### config.mk
export PLATFORM = asap7
export DESIGN_NAME = dvbs2_bpsk_frame_sequencer
export DESIGN_NICKNAME = d
export VERILOG_FILES = /design/src/rtl/dvbs2_bpsk_seq_pkg.sv /design/src/rtl/dvbs2_bpsk_slot_counter.sv /design/src/rtl/dvbs2_bpsk_frame_sequencer.sv
export SDC_FILE = /design/constraint.sdc
export NUM_CORES = 1
export LEC_CHECK = 0
export ABC_AREA = 1
export BUFFER_PORTS_ARGS = -buffer_cell BUFx2_ASAP7_75t_R
export CAP_MARGIN = 20
export CELL_PAD_IN_SITES_DETAIL_PLACEMENT = 2
export CELL_PAD_IN_SITES_GLOBAL_PLACEMENT = 2
export CORE_AREA = 1.2 1.2 14.2 14.4
export CORNER = BC
export DETAILED_ROUTE_END_ITERATION = 10
export DIE_AREA = 0 0 15.4 15.6
export PLACE_DENSITY = 0.63
export SLEW_MARGIN = 15
export SYNTH_ARGS = -nofsm -noshare
export SYNTH_HDL_FRONTEND = slang
export SYNTH_SLANG_ARGS = --single-unit
### constraint.sdc
# times in ps, capacitances in fF
create_clock -name clk -period 215 [get_ports clk]
set_input_delay 32.25 -clock clk [delete_from_list [all_inputs] [get_ports clk]]
set_output_delay 32.25 -clock clk [all_outputs]
set_load 5 [all_outputs]
### src/rtl/dvbs2_bpsk_seq_pkg.sv
// Shared symbol-type codes, sequencer states and PLFRAME block lengths
// for the DVB-S2 BPSK 1/3 short-frame sequencer.
package dvbs2_bpsk_seq_pkg;

    localparam logic [1:0] SYM_DATA  = 2'd0;
    localparam logic [1:0] SYM_HDR   = 2'd1;
    localparam logic [1:0] SYM_PILOT = 2'd2;
    localparam logic [1:0] SYM_DUMMY = 2'd3;

    typedef enum logic [2:0] {
        IDLE,
        HEADER,
        DATA,
        PILOT,
        DUMMY
    } seq_state_t;

    localparam int HDR_LEN      = 90;
    localparam int SLOT_LEN     = 90;
    localparam int PILOT_PERIOD = 16;
    localparam int PILOT_LEN    = 36;
    localparam int DUMMY_LEN    = 3240;
    localparam int IDLE_LIMIT   = 4095;

endpackage

### src/rtl/dvbs2_bpsk_slot_counter.sv
// Data-symbol counter and pilot-period counter for one PLFRAME; flags the
// final data symbol and transfers that close a pilot period.
module dvbs2_bpsk_slot_counter
    import dvbs2_bpsk_seq_pkg::*;
#(
    parameter int FRAME_BITS  = 16200,
    parameter int PERIOD_SYMS = PILOT_PERIOD * SLOT_LEN
) (
    input  logic clk,
    input  logic reset,
    input  logic clear,
    input  logic advance,
    output logic last,
    output logic pilot_due
);

    localparam int DW = $clog2(FRAME_BITS);
    localparam int SW = $clog2(PERIOD_SYMS);

    logic [DW-1:0] dcnt;
    logic [SW-1:0] scnt;

    always_ff @(posedge clk or posedge reset) begin
        if (reset) begin
            dcnt <= '0;
            scnt <= '0;
        end else if (clear || (advance && last)) begin
            dcnt <= '0;
            scnt <= '0;
        end else if (advance) begin
            dcnt <= dcnt + 1'b1;
            scnt <= (scnt == SW'(PERIOD_SYMS - 1)) ? '0 : scnt + 1'b1;
        end
    end

    assign last      = (dcnt == DW'(FRAME_BITS - 1));
    // The final symbol never opens a pilot block even if it closes a period.
    assign pilot_due = (scnt == SW'(PERIOD_SYMS - 1)) && !last;

endmodule

### src/rtl/dvbs2_bpsk_frame_sequencer.sv
// Drives the BPSK buffer-input address generator through header, data and
// pilot phases of a short PLFRAME. Optional dummy frames: DVBS2_BPSK_DUMMY_FRAME_EN.
module dvbs2_bpsk_frame_sequencer
    import dvbs2_bpsk_seq_pkg::*;
#(
    parameter int FRAME_BITS = 16200
) (
    input  logic       clk,
    input  logic       reset,
    input  logic       enb,
    input  logic       frameStart,
    input  logic       pilotsOn,
    input  logic       dataIn,
    input  logic       validIn,
    output logic       readyOut,
    output logic       addrData,
    output logic       addrValid,
    output logic       addrReset,
    output logic [1:0] symType,
    output logic [6:0] symIdx,
    output logic       frameDone,
    output logic       errOut
);

    localparam int BW = 12;

    seq_state_t     state, state_nxt, header_exit;
    logic [BW-1:0]  bcnt, bcnt_nxt;
    logic           pilots_lat, pilots_nxt;
    logic           data_nxt, valid_nxt, rst_nxt, done_nxt, err_nxt;
    logic [1:0]     type_nxt;
    logic [6:0]     idx_nxt;
    logic           transfer, accept, dummy_go, cnt_clear;
    logic           last, pilot_due;

    assign readyOut = (state == DATA);
    assign transfer = validIn && readyOut && enb;
    // A frameStart arriving with the previous frame's frameDone is rejected.
    assign accept   = enb && frameStart && (state == IDLE) && !frameDone;

`ifdef DVBS2_BPSK_DUMMY_FRAME_EN
    logic [15:0] idle_cnt;
    logic        dummy_lat;

    assign dummy_go    = enb && (state == IDLE) && !frameStart &&
                         (idle_cnt == 16'(IDLE_LIMIT - 1));
    assign header_exit = dummy_lat ? DUMMY : DATA;

    always_ff @(posedge clk or posedge reset) begin
        if (reset) begin
            idle_cnt  <= '0;
            dummy_lat <= 1'b0;
        end else if (enb) begin
            if (state != IDLE || frameStart || dummy_go)
                idle_cnt <= '0;
            else
                idle_cnt <= idle_cnt + 1'b1;
            if (state == IDLE)
                dummy_lat <= dummy_go;
        end
    end
`else
    assign dummy_go    = 1'b0;
    assign header_exit = DATA;
`endif

    dvbs2_bpsk_slot_counter #(
        .FRAME_BITS (FRAME_BITS)
    ) u_slot_counter (
        .clk       (clk),
        .reset     (reset),
        .clear     (cnt_clear && enb),
        .advance   (transfer),
        .last      (last),
        .pilot_due (pilot_due)
    );

    always_comb begin
        state_nxt  = state;
        bcnt_nxt   = bcnt;
        pilots_nxt = pilots_lat;
        data_nxt   = 1'b0;
        valid_nxt  = 1'b0;
        rst_nxt    = 1'b0;
        type_nxt   = SYM_DATA;
        idx_nxt    = '0;
        done_nxt   = 1'b0;
        err_nxt    = frameStart && !accept;
        cnt_clear  = 1'b0;
        case (state)
            IDLE: begin
                if (accept || dummy_go) begin
                    state_nxt  = HEADER;
                    pilots_nxt = accept ? pilotsOn : 1'b0;
                    bcnt_nxt   = BW'(1);
                    rst_nxt    = 1'b1;
                    valid_nxt  = 1'b1;
                    type_nxt   = SYM_HDR;
                    cnt_clear  = 1'b1;
                end
            end
            HEADER: begin
                valid_nxt = 1'b1;
                type_nxt  = SYM_HDR;
                idx_nxt   = bcnt[6:0];
                bcnt_nxt  = bcnt + 1'b1;
                if (bcnt == BW'(HDR_LEN - 1)) begin
                    bcnt_nxt  = '0;
                    state_nxt = header_exit;
                end
            end
            DATA: begin
                if (transfer) begin
                    valid_nxt = 1'b1;
                    data_nxt  = dataIn;
                    if (last) begin
                        done_nxt  = 1'b1;
                        state_nxt = IDLE;
                    end else if (pilots_lat && pilot_due) begin
                        state_nxt = PILOT;
                    end
                end
            end
            PILOT: begin
                valid_nxt = 1'b1;
                type_nxt  = SYM_PILOT;
                idx_nxt   = bcnt[6:0];
                bcnt_nxt  = bcnt + 1'b1;
                if (bcnt == BW'(PILOT_LEN - 1)) begin
                    bcnt_nxt  = '0;
                    state_nxt = DATA;
                end
            end
`ifdef DVBS2_BPSK_DUMMY_FRAME_EN
            DUMMY: begin
                valid_nxt = 1'b1;
                type_nxt  = SYM_DUMMY;
                bcnt_nxt  = bcnt + 1'b1;
                if (bcnt == BW'(DUMMY_LEN - 1)) begin
                    bcnt_nxt  = '0;
                    state_nxt = IDLE;
                end
            end
`endif
            default: state_nxt = IDLE;
        endcase
    end

    always_ff @(posedge clk or posedge reset) begin
        if (reset) begin
            state      <= IDLE;
            bcnt       <= '0;
            pilots_lat <= 1'b0;
            addrData   <= 1'b0;
            addrValid  <= 1'b0;
            addrReset  <= 1'b0;
            symType    <= SYM_DATA;
            symIdx     <= '0;
            frameDone  <= 1'b0;
            errOut     <= 1'b0;
        end else if (enb) begin
            state      <= state_nxt;
            bcnt       <= bcnt_nxt;
            pilots_lat <= pilots_nxt;
            addrData   <= data_nxt;
            addrValid  <= valid_nxt;
            addrReset  <= rst_nxt;
            symType    <= type_nxt;
            symIdx     <= idx_nxt;
            frameDone  <= done_nxt;
            errOut     <= err_nxt;
        end
    end

endmodule

==> impl_results.md, run 1 <==
- Placed inst area: between 50 and 60 µm²
- Unrepaired setup endpoints after global routing: true
- Max frequency: 4820 MHz
- DRT M2 WL: 419 µm
- Vias in the first global route: between 3000 and 4000
- First-pass GRT wire length: between 1.5 and 2 mm
- Status: complete, no violations
- Actual slew at the worst max-slew pin: 93.2 ps
- Clk pin slew, worst setup/hold paths: ~23 ps
- Tcrit/Tclk final: around 97%
- Seq/Total Area, Yosys: 41.5%
- Largest net degree at the start of global routing: 37
- M3 WL: 569 µm
- Crit-path max FO: 9
- Top cells by area, synth: DFFASRHQNx1, NAND2x1, NOR2x1
- TritonCTS Buffers: 5
- PwrDens: 21600 nW/µm²
- FF+latch count, synth: 54
- Compound-Gate Fraction of Synth Area: ~16%
- XOR/XNOR Fraction of Synth Area: 1.01%
- Hold WC Path Type: input pin to asynchronous set/reset pin
- Delay-heaviest family, CP: simple AND/OR/NAND/NOR gates
- DR pass1 iterations: 3
- Finished Cell Area: between 50 and 60 µm²
- Diode count: 0
- Site Rows: between 40 and 50
- VDD IR max: 4720 µV
- WP data arrival: 241 ps
- CP Launch Type: register
- CP max stage cell: DFFASRHQNx1
- CTS Root Cell: BUFx4
- Max-slew violations: 0
- Starting Density: between 20% and 30%
- Die Y: approximately 16 µm
- Non-Filler Instances: 564
- Distinct cells, synth: 36
- Critical setup path kind: register to register
- Slowest cell delay on critical path: roughly 63 ps
- CTS tree: done
- Total GRT Usage: 5.57%
- Max_cap viols: 0
- DRC Markers: 0
- HPWL after DPL: between 800 and 900 µm
- CP cell instances: INVx6, NOR2x2, NAND2x2, NAND2x2, AND3x4, NAND2x2, NAND2x1, NOR2x1
- DR vias/cell: around 5.8
- Cells after Synth: between 300 and 400
- Largest family of logic cells by synthesized area: simple AND/OR/NAND/NOR gates
- FILL cells: ~1000
- Average size of a mapped cell: 0.137 µm²
- Hold Slack: 4.89 ps
- Crit. End Element: register
- Clock sinks: 54
- Syn-to-layout area delta: 19.2%
- Buf+Inv Stages, Crit Path: 1
- Routed Antenna Nets: 0
- CP Data Required Time: 249 ps
- Final Hold Viols: 0
- WL final: 1.04 mm
- Final min period: 208 ps
- Core area: ~170 µm²
- Most frequent cells in the layout: INVx1, DFFASRHQNx1, TIEHIx1
- Max-slew headroom: a little under three quarters
- Post-synthesis simple-gate area fraction: between 30% and 40%
- Fraction of layout cells with a size suffix above 1: about 22%
- H-tree Lvls: 2
- Die W: 15.4 µm
- I/O Buffers: 21
- Crit path top cell by count: NAND2x2
- Initial DRC Count: 52
- Worst clock skew: between 3 and 4 ps
- Final setup vio count: 0
- Worst skew pair latency: 46 ps
- Area share of the largest cell type after synthesis: between 40% and 50%
- M4 wire length: approximately 31 µm
- Via count: ~3200
- TNS Setup: 0 ps
- Die Footprint: 240 µm²
- Area leader, netlist: DFFASRHQNx1
- Synthesized-area fraction occupied by adder cells: 0%
- Routed len/inst: approximately 1.8 µm
- Yosys warns: 1
- Leak Pwr: approximately 31 nW
- Final nets: 474
- DP Cell Count: approximately 550
- Total gr overflow: 0
- Boundary Pins: 22
- Post-synthesis cell area: 49.3 µm²
- Total Power: ~1.3 mW
- Gpl congestion: 0.527
- Largest buffer count on any clock path: 2
[final cells by class]
| class | count | area (µm²) | share of cell area, % |
|---|---|---|---|
| Clock buffer | 6 | 0.583 | 0.992 |
| Inverter | 58 | 2.71 | 4.61 |
| Sequential cell | 54 | 20.5 | 34.8 |
| Clock inverter | 2 | 0.160 | 0.273 |
| Timing Repair Buffer | 55 | 4.52 | 7.68 |
| Tap cell | 96 | 2.80 | 4.76 |
| Multi-Input combinational cell | 239 | 25.2 | 42.9 |
| Tie cell | 54 | 2.36 | 4.02 |
[cells in the mapped netlist]
master,count
AND2x2,14
AND2x6,1
AND3x1,12
AND3x2,2
AND3x4,1
AND4x1,4
AO21x1,14
AO22x1,8
AO32x1,1
AOI211x1,1
AOI21x1,22
AOI22x1,1
BUFx2,4
BUFx3,2
BUFx6f,3
DFFASRHQNx1,54
INVx1,54
INVx2,1
INVx4,2
INVx6,1
NAND2x1,53
NAND2x2,3
NAND3x1,5
NOR2x1,49
NOR2x2,7
NOR3x1,11
NOR3x2,1
OA21x2,2
OAI21x1,18
OAI22x1,1
OR2x2,2
OR3x1,1
OR4x1,2
TIEHIx1,1
XOR2x1,1
XOR2x2,2
[repair_timing]
item,in CTS,in global routing
hold buffers,2,1
endpoints found under the setup margin,0,23
setup buffers,0,5
resized for setup,0,1
endpoints found under the hold margin,2,1
[metal layers]
| metal | track usage, % | share of wire, % |
|---|---|---|
| M2 | 11.3 | 40 |
| M3 | 12.7 | 55 |
| M4 | 1.43 | 3.0 |
| M5 | 1.42 | 2.0 |
| M6 | 0 | 0 |
| M7 | 0 | 0 |
[flip-flops by register name, summed over array words and instances, names as in the netlist]
signal	count
addrValid	1
addrData	1
symType	2
u_slot_counter.scnt	11
u_slot_counter.dcnt	14
addrReset	1
bcnt	12
symIdx	7
errOut	1
frameDone	1
state	2
pilots_lat	1
[power breakdown]
part           switching, mW  internal [mW]
Combinational          0.322          0.224
Sequential            0.0855          0.437
Clock                  0.133         0.0680
Total                  0.540          0.729
[worst reg2reg max path, stage delays in order, from the launching register on]
cell and delay [ps]:
DFFASRHQNx1 63, INVx6 13, NOR2x2 16, NAND2x2 26, NAND2x2 23, AND3x4 30
NAND2x2 10, NAND2x1 9, NOR2x1 8
[per-stage QoR]
| stage | util (%) | setup WS [ps] |
|---|---|---|
| final | 35.2 | 7.48 |
| after global routing | 35.2 | -0.506 |
| after CTS | 34.9 | 2.44 |
| after detailed placement | 34.3 | 5.45 |
| after global placement | 34.3 | 7.87 |
| after floorplan | - | 10.5 |
[worst paths after layout]
kind / start / slack (ps) / cells after the start / to
setup / recovery: state[0]$_DFFE_PP0P_ / 7 / 8 / u_slot_counter.scnt[2]$_DFFE_PP0P_
hold / removal: reset / 5 / 3 / symIdx[0]$_DFFE_PP0P_
setup reg to reg: state[0]$_DFFE_PP0P_ / 7 / 8 / u_slot_counter.scnt[2]$_DFFE_PP0P_
hold reg to reg: symType[0]$_DFFE_PP0P_ / 39 / 1 / symType[0]$_DFFE_PP0P_
max in group asynchronous: reset / 177 / 3 / u_slot_counter.scnt[10]$_DFFE_PP0P_
min in group clk: enb / 8 / 3 / symType[0]$_DFFE_PP0P_
[logic make-up (layout without fill, tap and decap cells)]
| group | count (synthesis) | count (layout) |
|---|---|---|
| xor+xnor | 3 | 3 |
| other cells | 1 | 54 |
| buf+inv | 67 | 121 |
| simple gates | 168 | 168 |
| compound gates | 68 | 68 |
| flops | 54 | 54 |
Note: power is estimated with default switching activity, not from simulation.
==> inputs of run 2 (changes only) <==
--- a/config.mk
+++ b/config.mk
@@ -7,14 +7,16 @@
 export LEC_CHECK = 0
 export ABC_AREA = 1
 export BUFFER_PORTS_ARGS = -buffer_cell BUFx2_ASAP7_75t_R
-export CAP_MARGIN = 20
+export CAP_MARGIN = 25
 export CELL_PAD_IN_SITES_DETAIL_PLACEMENT = 2
 export CELL_PAD_IN_SITES_GLOBAL_PLACEMENT = 2
 export CORE_AREA = 1.2 1.2 14.2 14.4
 export CORNER = BC
 export DETAILED_ROUTE_END_ITERATION = 10
 export DIE_AREA = 0 0 15.4 15.6
+export MAX_ROUTING_LAYER = M5
 export PLACE_DENSITY = 0.63
+export SETUP_SLACK_MARGIN = 15.0
 export SLEW_MARGIN = 15
 export SYNTH_ARGS = -nofsm -noshare
 export SYNTH_HDL_FRONTEND = slang
==> impl_results.md, run 2 (same netlist as run 1, synthesis figures left out) <==
- Max_cap viols: 0 (unchanged)
- Status: complete, no violations
- Core area: 167 µm² (unchanged)
- Fraction of layout cells with a size suffix above 1: 27.1% (+5.1 points)
- R2r worst-path depth: 9 (+1)
- Initial DRC Count: 51 (-1.9%)
- Hold WC Path Type: input pin to register
- Max frequency: 5030 MHz (+4.4%)
- Top reg by flops: u_slot_counter.dcnt
- Vias in the first global route: 3444 (+2.3%)
- CP Launch Type: register
- Starting Density: 29.5% (unchanged)
- TNS Setup: 0 ps (unchanged)
- TritonCTS Buffers: 5 (unchanged)
- CTS tree: done
- Final Hold Viols: 0 (unchanged)
- Non-Filler Instances: 590 (+4.6%)
- Syn-to-layout area delta: 25.0%
- DRC Markers: 0 (unchanged)
- Largest buffer count on any clock path: 2 (unchanged)
- Largest regs: u_slot_counter.dcnt: 14 flops, bcnt: 12 flops, u_slot_counter.scnt: 11 flops
- Hold Slack: 2.70 ps (-2.19 ps)
- Max-slew violations: 0 (unchanged)
- Die Footprint: 240 µm² (unchanged)
- M3 WL: 587 µm (+3.2%)
- Total GRT Usage: 7.37% (+1.8 points)
- M4 wire length: 30 µm (-3.2%)
- Tcrit/Tclk final: 92.4% (-4.1 points)
- Worst skew pair latency: 47 ps (about the same)
- Die Y: 15.6 µm (unchanged)
- Via count: 3329 (+2.6%)
- Largest net degree at the start of global routing: 55 (+49%)
- Final nets: 502 (+5.9%)
- Final min period: 199 ps (-8.82 ps)
- Actual slew at the worst max-slew pin: 152 ps (+58.6 ps)
- H-tree Lvls: 2 (unchanged)
- Max reg flops: 14 (unchanged)
- DR vias/cell: 5.64 (-1.9%)
- DP Cell Count: 550 (+0.36%)
- Site Rows: 48 (unchanged)
- Most frequent cells in the layout: BUFx3, DFFASRHQNx1, TIEHIx1
- PwrDens: 21300 nW/µm² (-1.4%)
- Total gr overflow: 0 (unchanged)
- VDD IR max: 4160 µV (-12%)
- CTS Root Cell: BUFx4
- FILL cells: 1007 (+3.3%)
- CP Data Required Time: 247 ps (-2 ps)
- WL final: 1.07 mm (+2.3%)
- WP data arrival: 231 ps (-11 ps)
- Leak Pwr: 35.4 nW (+12%)
- Routed len/inst: 1.81 µm (-2.2%)
- DR pass1 iterations: 3 (unchanged)
- DRT M2 WL: 427 µm (+1.9%)
- Clk pin slew, worst setup/hold paths: 21 ps (-2 ps)
- Crit-path max FO: 8 (-1)
- Worst clock skew: 4.66 ps (+1.48 ps)
- Finished Core Util: 36.9% (+1.7 points)
- First-pass GRT wire length: 1.73 mm (+1.2%)
- Max-slew headroom: 52.5% (-18 points)
- Final setup vio count: 0 (unchanged)
- Die W: 15.4 µm (unchanged)
- Critical setup path kind: register to register
- HPWL after DPL: 810 µm (+0.11%)
- Hold depth: 2
- I/O Buffers: 21 (unchanged)
- Routed Antenna Nets: 0 (unchanged)
- Boundary Pins: 22 (unchanged)
- Crit. End Element: register
- Unrepaired setup endpoints after global routing: true
- Clock sinks: 54 (unchanged)
- Diode count: 0 (unchanged)
- Commonest non-fill, non-tap cell in the layout: BUFx3
- Gpl congestion: 0.567 (+7.5%)
- Total Power: 1.31 mW (+3.4%)
[run 2: final timing paths]
| kind | startpoint | to | slack [ps] |
|---|---|---|---|
| max | state[0]$_DFFE_PP0P_ | u_slot_counter.scnt[3]$_DFFE_PP0P_ | 16 |
| min | dataIn | addrData$_DFFE_PP0P_ | 3 |
| max reg2reg | state[0]$_DFFE_PP0P_ | u_slot_counter.scnt[3]$_DFFE_PP0P_ | 16 |
| min reg2reg | symType[0]$_DFFE_PP0P_ | symType[0]$_DFFE_PP0P_ | 39 |
| max in group asynchronous | reset | u_slot_counter.scnt[2]$_DFFE_PP0P_ | 157 |
| min in group asynchronous | reset | symIdx[0]$_DFFE_PP0P_ | 15 |
[run 2: per-layer routing]
| metal | part of all wire, % | global-route usage [%] | vias to the layer above |
|---|---|---|---|
| M1 | - | - | 1350 |
| M2 | 40 | 11.4 | 1906 |
| M3 | 55 | 13.1 | 58 |
| M4 | 2.8 | 1.38 | 15 |
| M5 | 1.9 | 1.32 | 0 |
| M6 | 0 | - | 0 |
| M7 | 0 | - | - |
[run 2: power by group]
part	total, mW	switching, mW	internal (mW)
logic	0.593	0.334	0.259
clock network	0.200	0.122	0.0775
registers	0.519	0.0822	0.437
[run 2: area by class of cell]
class | instances | area, µm² | area share (%)
Multi-Input combinational cell | 239 | 25.4 | 41.2
Sequential cell | 54 | 20.5 | 33.2
Timing Repair Buffer | 83 | 7.19 | 11.7
Tap cell | 96 | 2.80 | 4.54
Inverter | 58 | 2.74 | 4.44
Tie cell | 54 | 2.36 | 3.83
Clock buffer | 6 | 0.685 | 1.11
[run 2: critical path, cell delays in order (launching register included)]
cell,delay [ps]
DFFASRHQNx1,46
BUFx3,20
INVx6,6
NOR2x2,12
NAND2x2,23
NOR2x2,16
NOR2x2,21
BUFx3,20
NAND2x1,7
AOI21x1,10
[run 2: timing repair]
item,in CTS,in global routing
setup buffers,13,19
hold buffers,2,0
pin swaps,5,11
resized for setup,1,6
cloned,0,0
setup endpoints to repair,27,34
endpoints found under the hold margin,2,0
[run 2: per-stage QoR]
step	setup slack (ps)	cell area, µm²
2_1_floorplan	13.3	51.6
4_1_cts	14.1	59.7
3_5_place_dp	7.93	57.6
5_1_grt	8.98	61.7
6_report	16.3	61.7
3_3_place_gp	7.61	57.6
==> inputs of run 3 (changes only) <==
--- a/config.mk
+++ b/config.mk
@@ -8,14 +8,14 @@
 export ABC_AREA = 1
 export BUFFER_PORTS_ARGS = -buffer_cell BUFx2_ASAP7_75t_R
 export CAP_MARGIN = 25
-export CELL_PAD_IN_SITES_DETAIL_PLACEMENT = 2
-export CELL_PAD_IN_SITES_GLOBAL_PLACEMENT = 2
+export CELL_PAD_IN_SITES_DETAIL_PLACEMENT = 0
+export CELL_PAD_IN_SITES_GLOBAL_PLACEMENT = 1
 export CORE_AREA = 1.2 1.2 14.2 14.4
 export CORNER = BC
 export DETAILED_ROUTE_END_ITERATION = 10
 export DIE_AREA = 0 0 15.4 15.6
 export MAX_ROUTING_LAYER = M5
-export PLACE_DENSITY = 0.63
+export PLACE_DENSITY = 0.55
 export SETUP_SLACK_MARGIN = 15.0
 export SLEW_MARGIN = 15
 export SYNTH_ARGS = -nofsm -noshare
==> impl_results.md, run 3 (same netlist as run 1, synthesis figures left out) <==
- M4 wire length: 36 µm (+20%)
- DRT M2 WL: 393 µm (-8.0%)
- TNS Setup: 0 ps (unchanged)
- Clock sinks: 54 (unchanged)
- Total Power: 1.35 mW (+2.7%)
- Largest buffer count on any clock path: 2 (unchanged)
- Most frequent cells in the layout: DFFASRHQNx1, TIEHIx1, INVx1
- CP max stage cell: DFFASRHQNx1
- Tcrit/Tclk final: 91.7% (-0.67 points)
- Worst skew pair latency: 46 ps (about the same)
- Max reg flops: 14 (unchanged)
- Syn-to-layout area delta: 25.5%
- Fraction of layout cells with a size suffix above 1: 27.4% (+0.31 points)
- H-tree Lvls: 2 (unchanged)
- CTS Root Cell: BUFx4
- Max_cap viols: 0 (unchanged)
- Max frequency: 5070 MHz (+0.73%)
- Die W: 15.4 µm (unchanged)
- Crit path top cell by count: NOR2x2
- First-pass GRT wire length: 1.58 mm (-8.8%)
- Hold WC Path Type: input pin to register
- Routed Antenna Nets: 0 (unchanged)
- Site Rows: 48 (unchanged)
- Max-slew violations: 0 (unchanged)
- CP Launch Type: register
- DR pass1 iterations: 2 (-1)
- Starting Density: 29.5% (unchanged)
- Crit. End Element: register
- Critical setup path kind: register to register
- Largest net degree at the start of global routing: 55 (unchanged)
- DR vias/cell: 5.66 (+0.37%)
- Via count: 3330 (+0.030%)
- Final Hold Viols: 0 (unchanged)
- Slowest cell delay on critical path: 42 ps (-4 ps)
- Worst clock skew: 3.84 ps (-0.824 ps)
- Finished Core Util: 37.0% (+0.12 points)
- TritonCTS Buffers: 5 (unchanged)
- Top reg by flops: u_slot_counter.dcnt
- Boundary Pins: 22 (unchanged)
- WP data arrival: 232 ps (about the same)
- Register share of total power: 38.7% (-0.9 points)
- CP Data Required Time: 250 ps (+3 ps)
- Gpl congestion: 0.577 (+1.7%)
- Logic pwr share: 43.5% (-1.7 points)
- DRC Markers: 0 (unchanged)
- Critical path launch point: state[0]$_DFFE_PP0P_
- Clock power share: 17.8% (+2.6 points)
- Internal cell power: 0.806 mW (+4.2%)
- VDD IR max: 5110 µV (+23%)
- Clk pin slew, worst setup/hold paths: 23 ps (+2 ps)
- CP cell instances: BUFx3, INVx6, NOR2x2, NAND2x2, NOR2x2, NOR2x2, BUFx6f, AND3x2
- I/O Buffers: 21 (unchanged)
- Routed len/inst: 1.68 µm (-6.7%)
- Status: complete, no violations
- Total gr overflow: 0 (unchanged)
- M3 WL: 533 µm (-9.2%)
- Leak Pwr: 35.4 nW (about the same)
- HPWL after DPL: 735 µm (-9.3%)
- Psw: 0.542 mW (+0.64%)
- Final setup vio count: 0 (unchanged)
- Max-slew headroom: 58.5% (+6.0 points)
- Final nets: 498 (-0.80%)
- Core area: 167 µm² (unchanged)
- R2R Setup Slk: 18 ps (about the same)
- Largest regs: u_slot_counter.dcnt: 14 flops, bcnt: 12 flops, u_slot_counter.scnt: 11 flops
- Vias in the first global route: 3171 (-7.9%)
- Initial DRC Count: 57 (+12%)
- PwrDens: 21800 nW/µm² (+2.4%)
- Total GRT Usage: 6.76% (-0.60 points)
- WL final: 990 µm (-7.0%)
- Sw frac: 40.2% (-0.83 points)
- Actual slew at the worst max-slew pin: 133 ps (-19.2 ps)
- Unrepaired setup endpoints after global routing: true
- Hold path start: enb
- Worst r2r src: state[0]$_DFFE_PP0P_
- Diode count: 0 (unchanged)
- CTS tree: done
- Crit-path max FO: 7 (-1)
- Die Y: 15.6 µm (unchanged)
- Die Footprint: 240 µm² (unchanged)
- Final min period: 197 ps (-1.44 ps)
run 3: cell count changes in the layout (fill, tap and decap cells not counted), moves of 2 or more:
cell / change
BUFx6f: +2
BUFx2: +2
NAND2x2: +2
BUFx3: -6
NAND2x1: -2
run 3: worst paths after layout:
| check | to | cells after the start |
|---|---|---|
| max in group asynchronous | u_slot_counter.scnt[9]$_DFFE_PP0P_ | 3 |
| worst max register to register | u_slot_counter.dcnt[4]$_DFFE_PP0P_ | 8 |
| worst min-delay path | symType[0]$_DFFE_PP0P_ | 3 |
| worst min register to register | symType[0]$_DFFE_PP0P_ | 1 |
| worst max-delay path | u_slot_counter.dcnt[4]$_DFFE_PP0P_ | 8 |
| min in group asynchronous | addrReset$_DFFE_PP0P_ | 3 |
run 3: worst max-delay path: cells and delay by family, from the launching register on:
family,cells,cell delay [ps]
buffers and inverters,3,48
DFF,1,42
and+or+nand+nor,5,93
run 3: layout make-up:
class / count / area [µm²]
Fill cell: 867 / 105
Multi-Input combinational cell: 239 / 25.6
Sequential cell: 54 / 20.5
Timing Repair Buffer: 79 / 6.91
Tap cell: 96 / 2.80
Inverter: 58 / 2.73
Tie cell: 54 / 2.36
Clock buffer: 8 / 0.991
run 3: what timing repair did:
item | in CTS | in global routing
hold buffers | 2 | 1
cloned | 0 | 0
resized for setup | 1 | 9
setup buffers | 14 | 15
endpoints found under the setup margin | 36 | 30
hold endpoints to repair | 2 | 1
pin swaps | 4 | 9
run 3: routing by layer:
layer	track usage [%]	vias up	share of wire (%)
M6	-	0	0
M3	11.3	80	54
M4	1.30	18	3.6
M1	-	1343	-
M7	-	-	0
M5	1.69	0	2.6
M2	10.8	1889	40
run 3: power groups by stage:
stage / combinational, mW / clock [mW] / sequential (mW)
finish: 0.586 / 0.240 / 0.522
global route: 0.617 / 0.258 / 0.529
CTS: 0.557 / 0.247 / 0.522
detailed placement: 0.535 / 0 / 0.534
global placement: 0.533 / 0 / 0.535
floorplan: 0.453 / 0 / 0.525
run 3: stage by stage:
step                hold slack (ps)  worst slack [ps]  instance area (µm²)  cells
CTS                           0.218              14.6                 60.0    572
global route                   5.47              10.4                 61.9    588
floorplan                      27.6              13.3                 51.6    414
global placement               39.0              5.03                 57.5    548
detailed placement             39.2             0.917                 57.5    548
finish                         6.64              17.7                 61.9    588
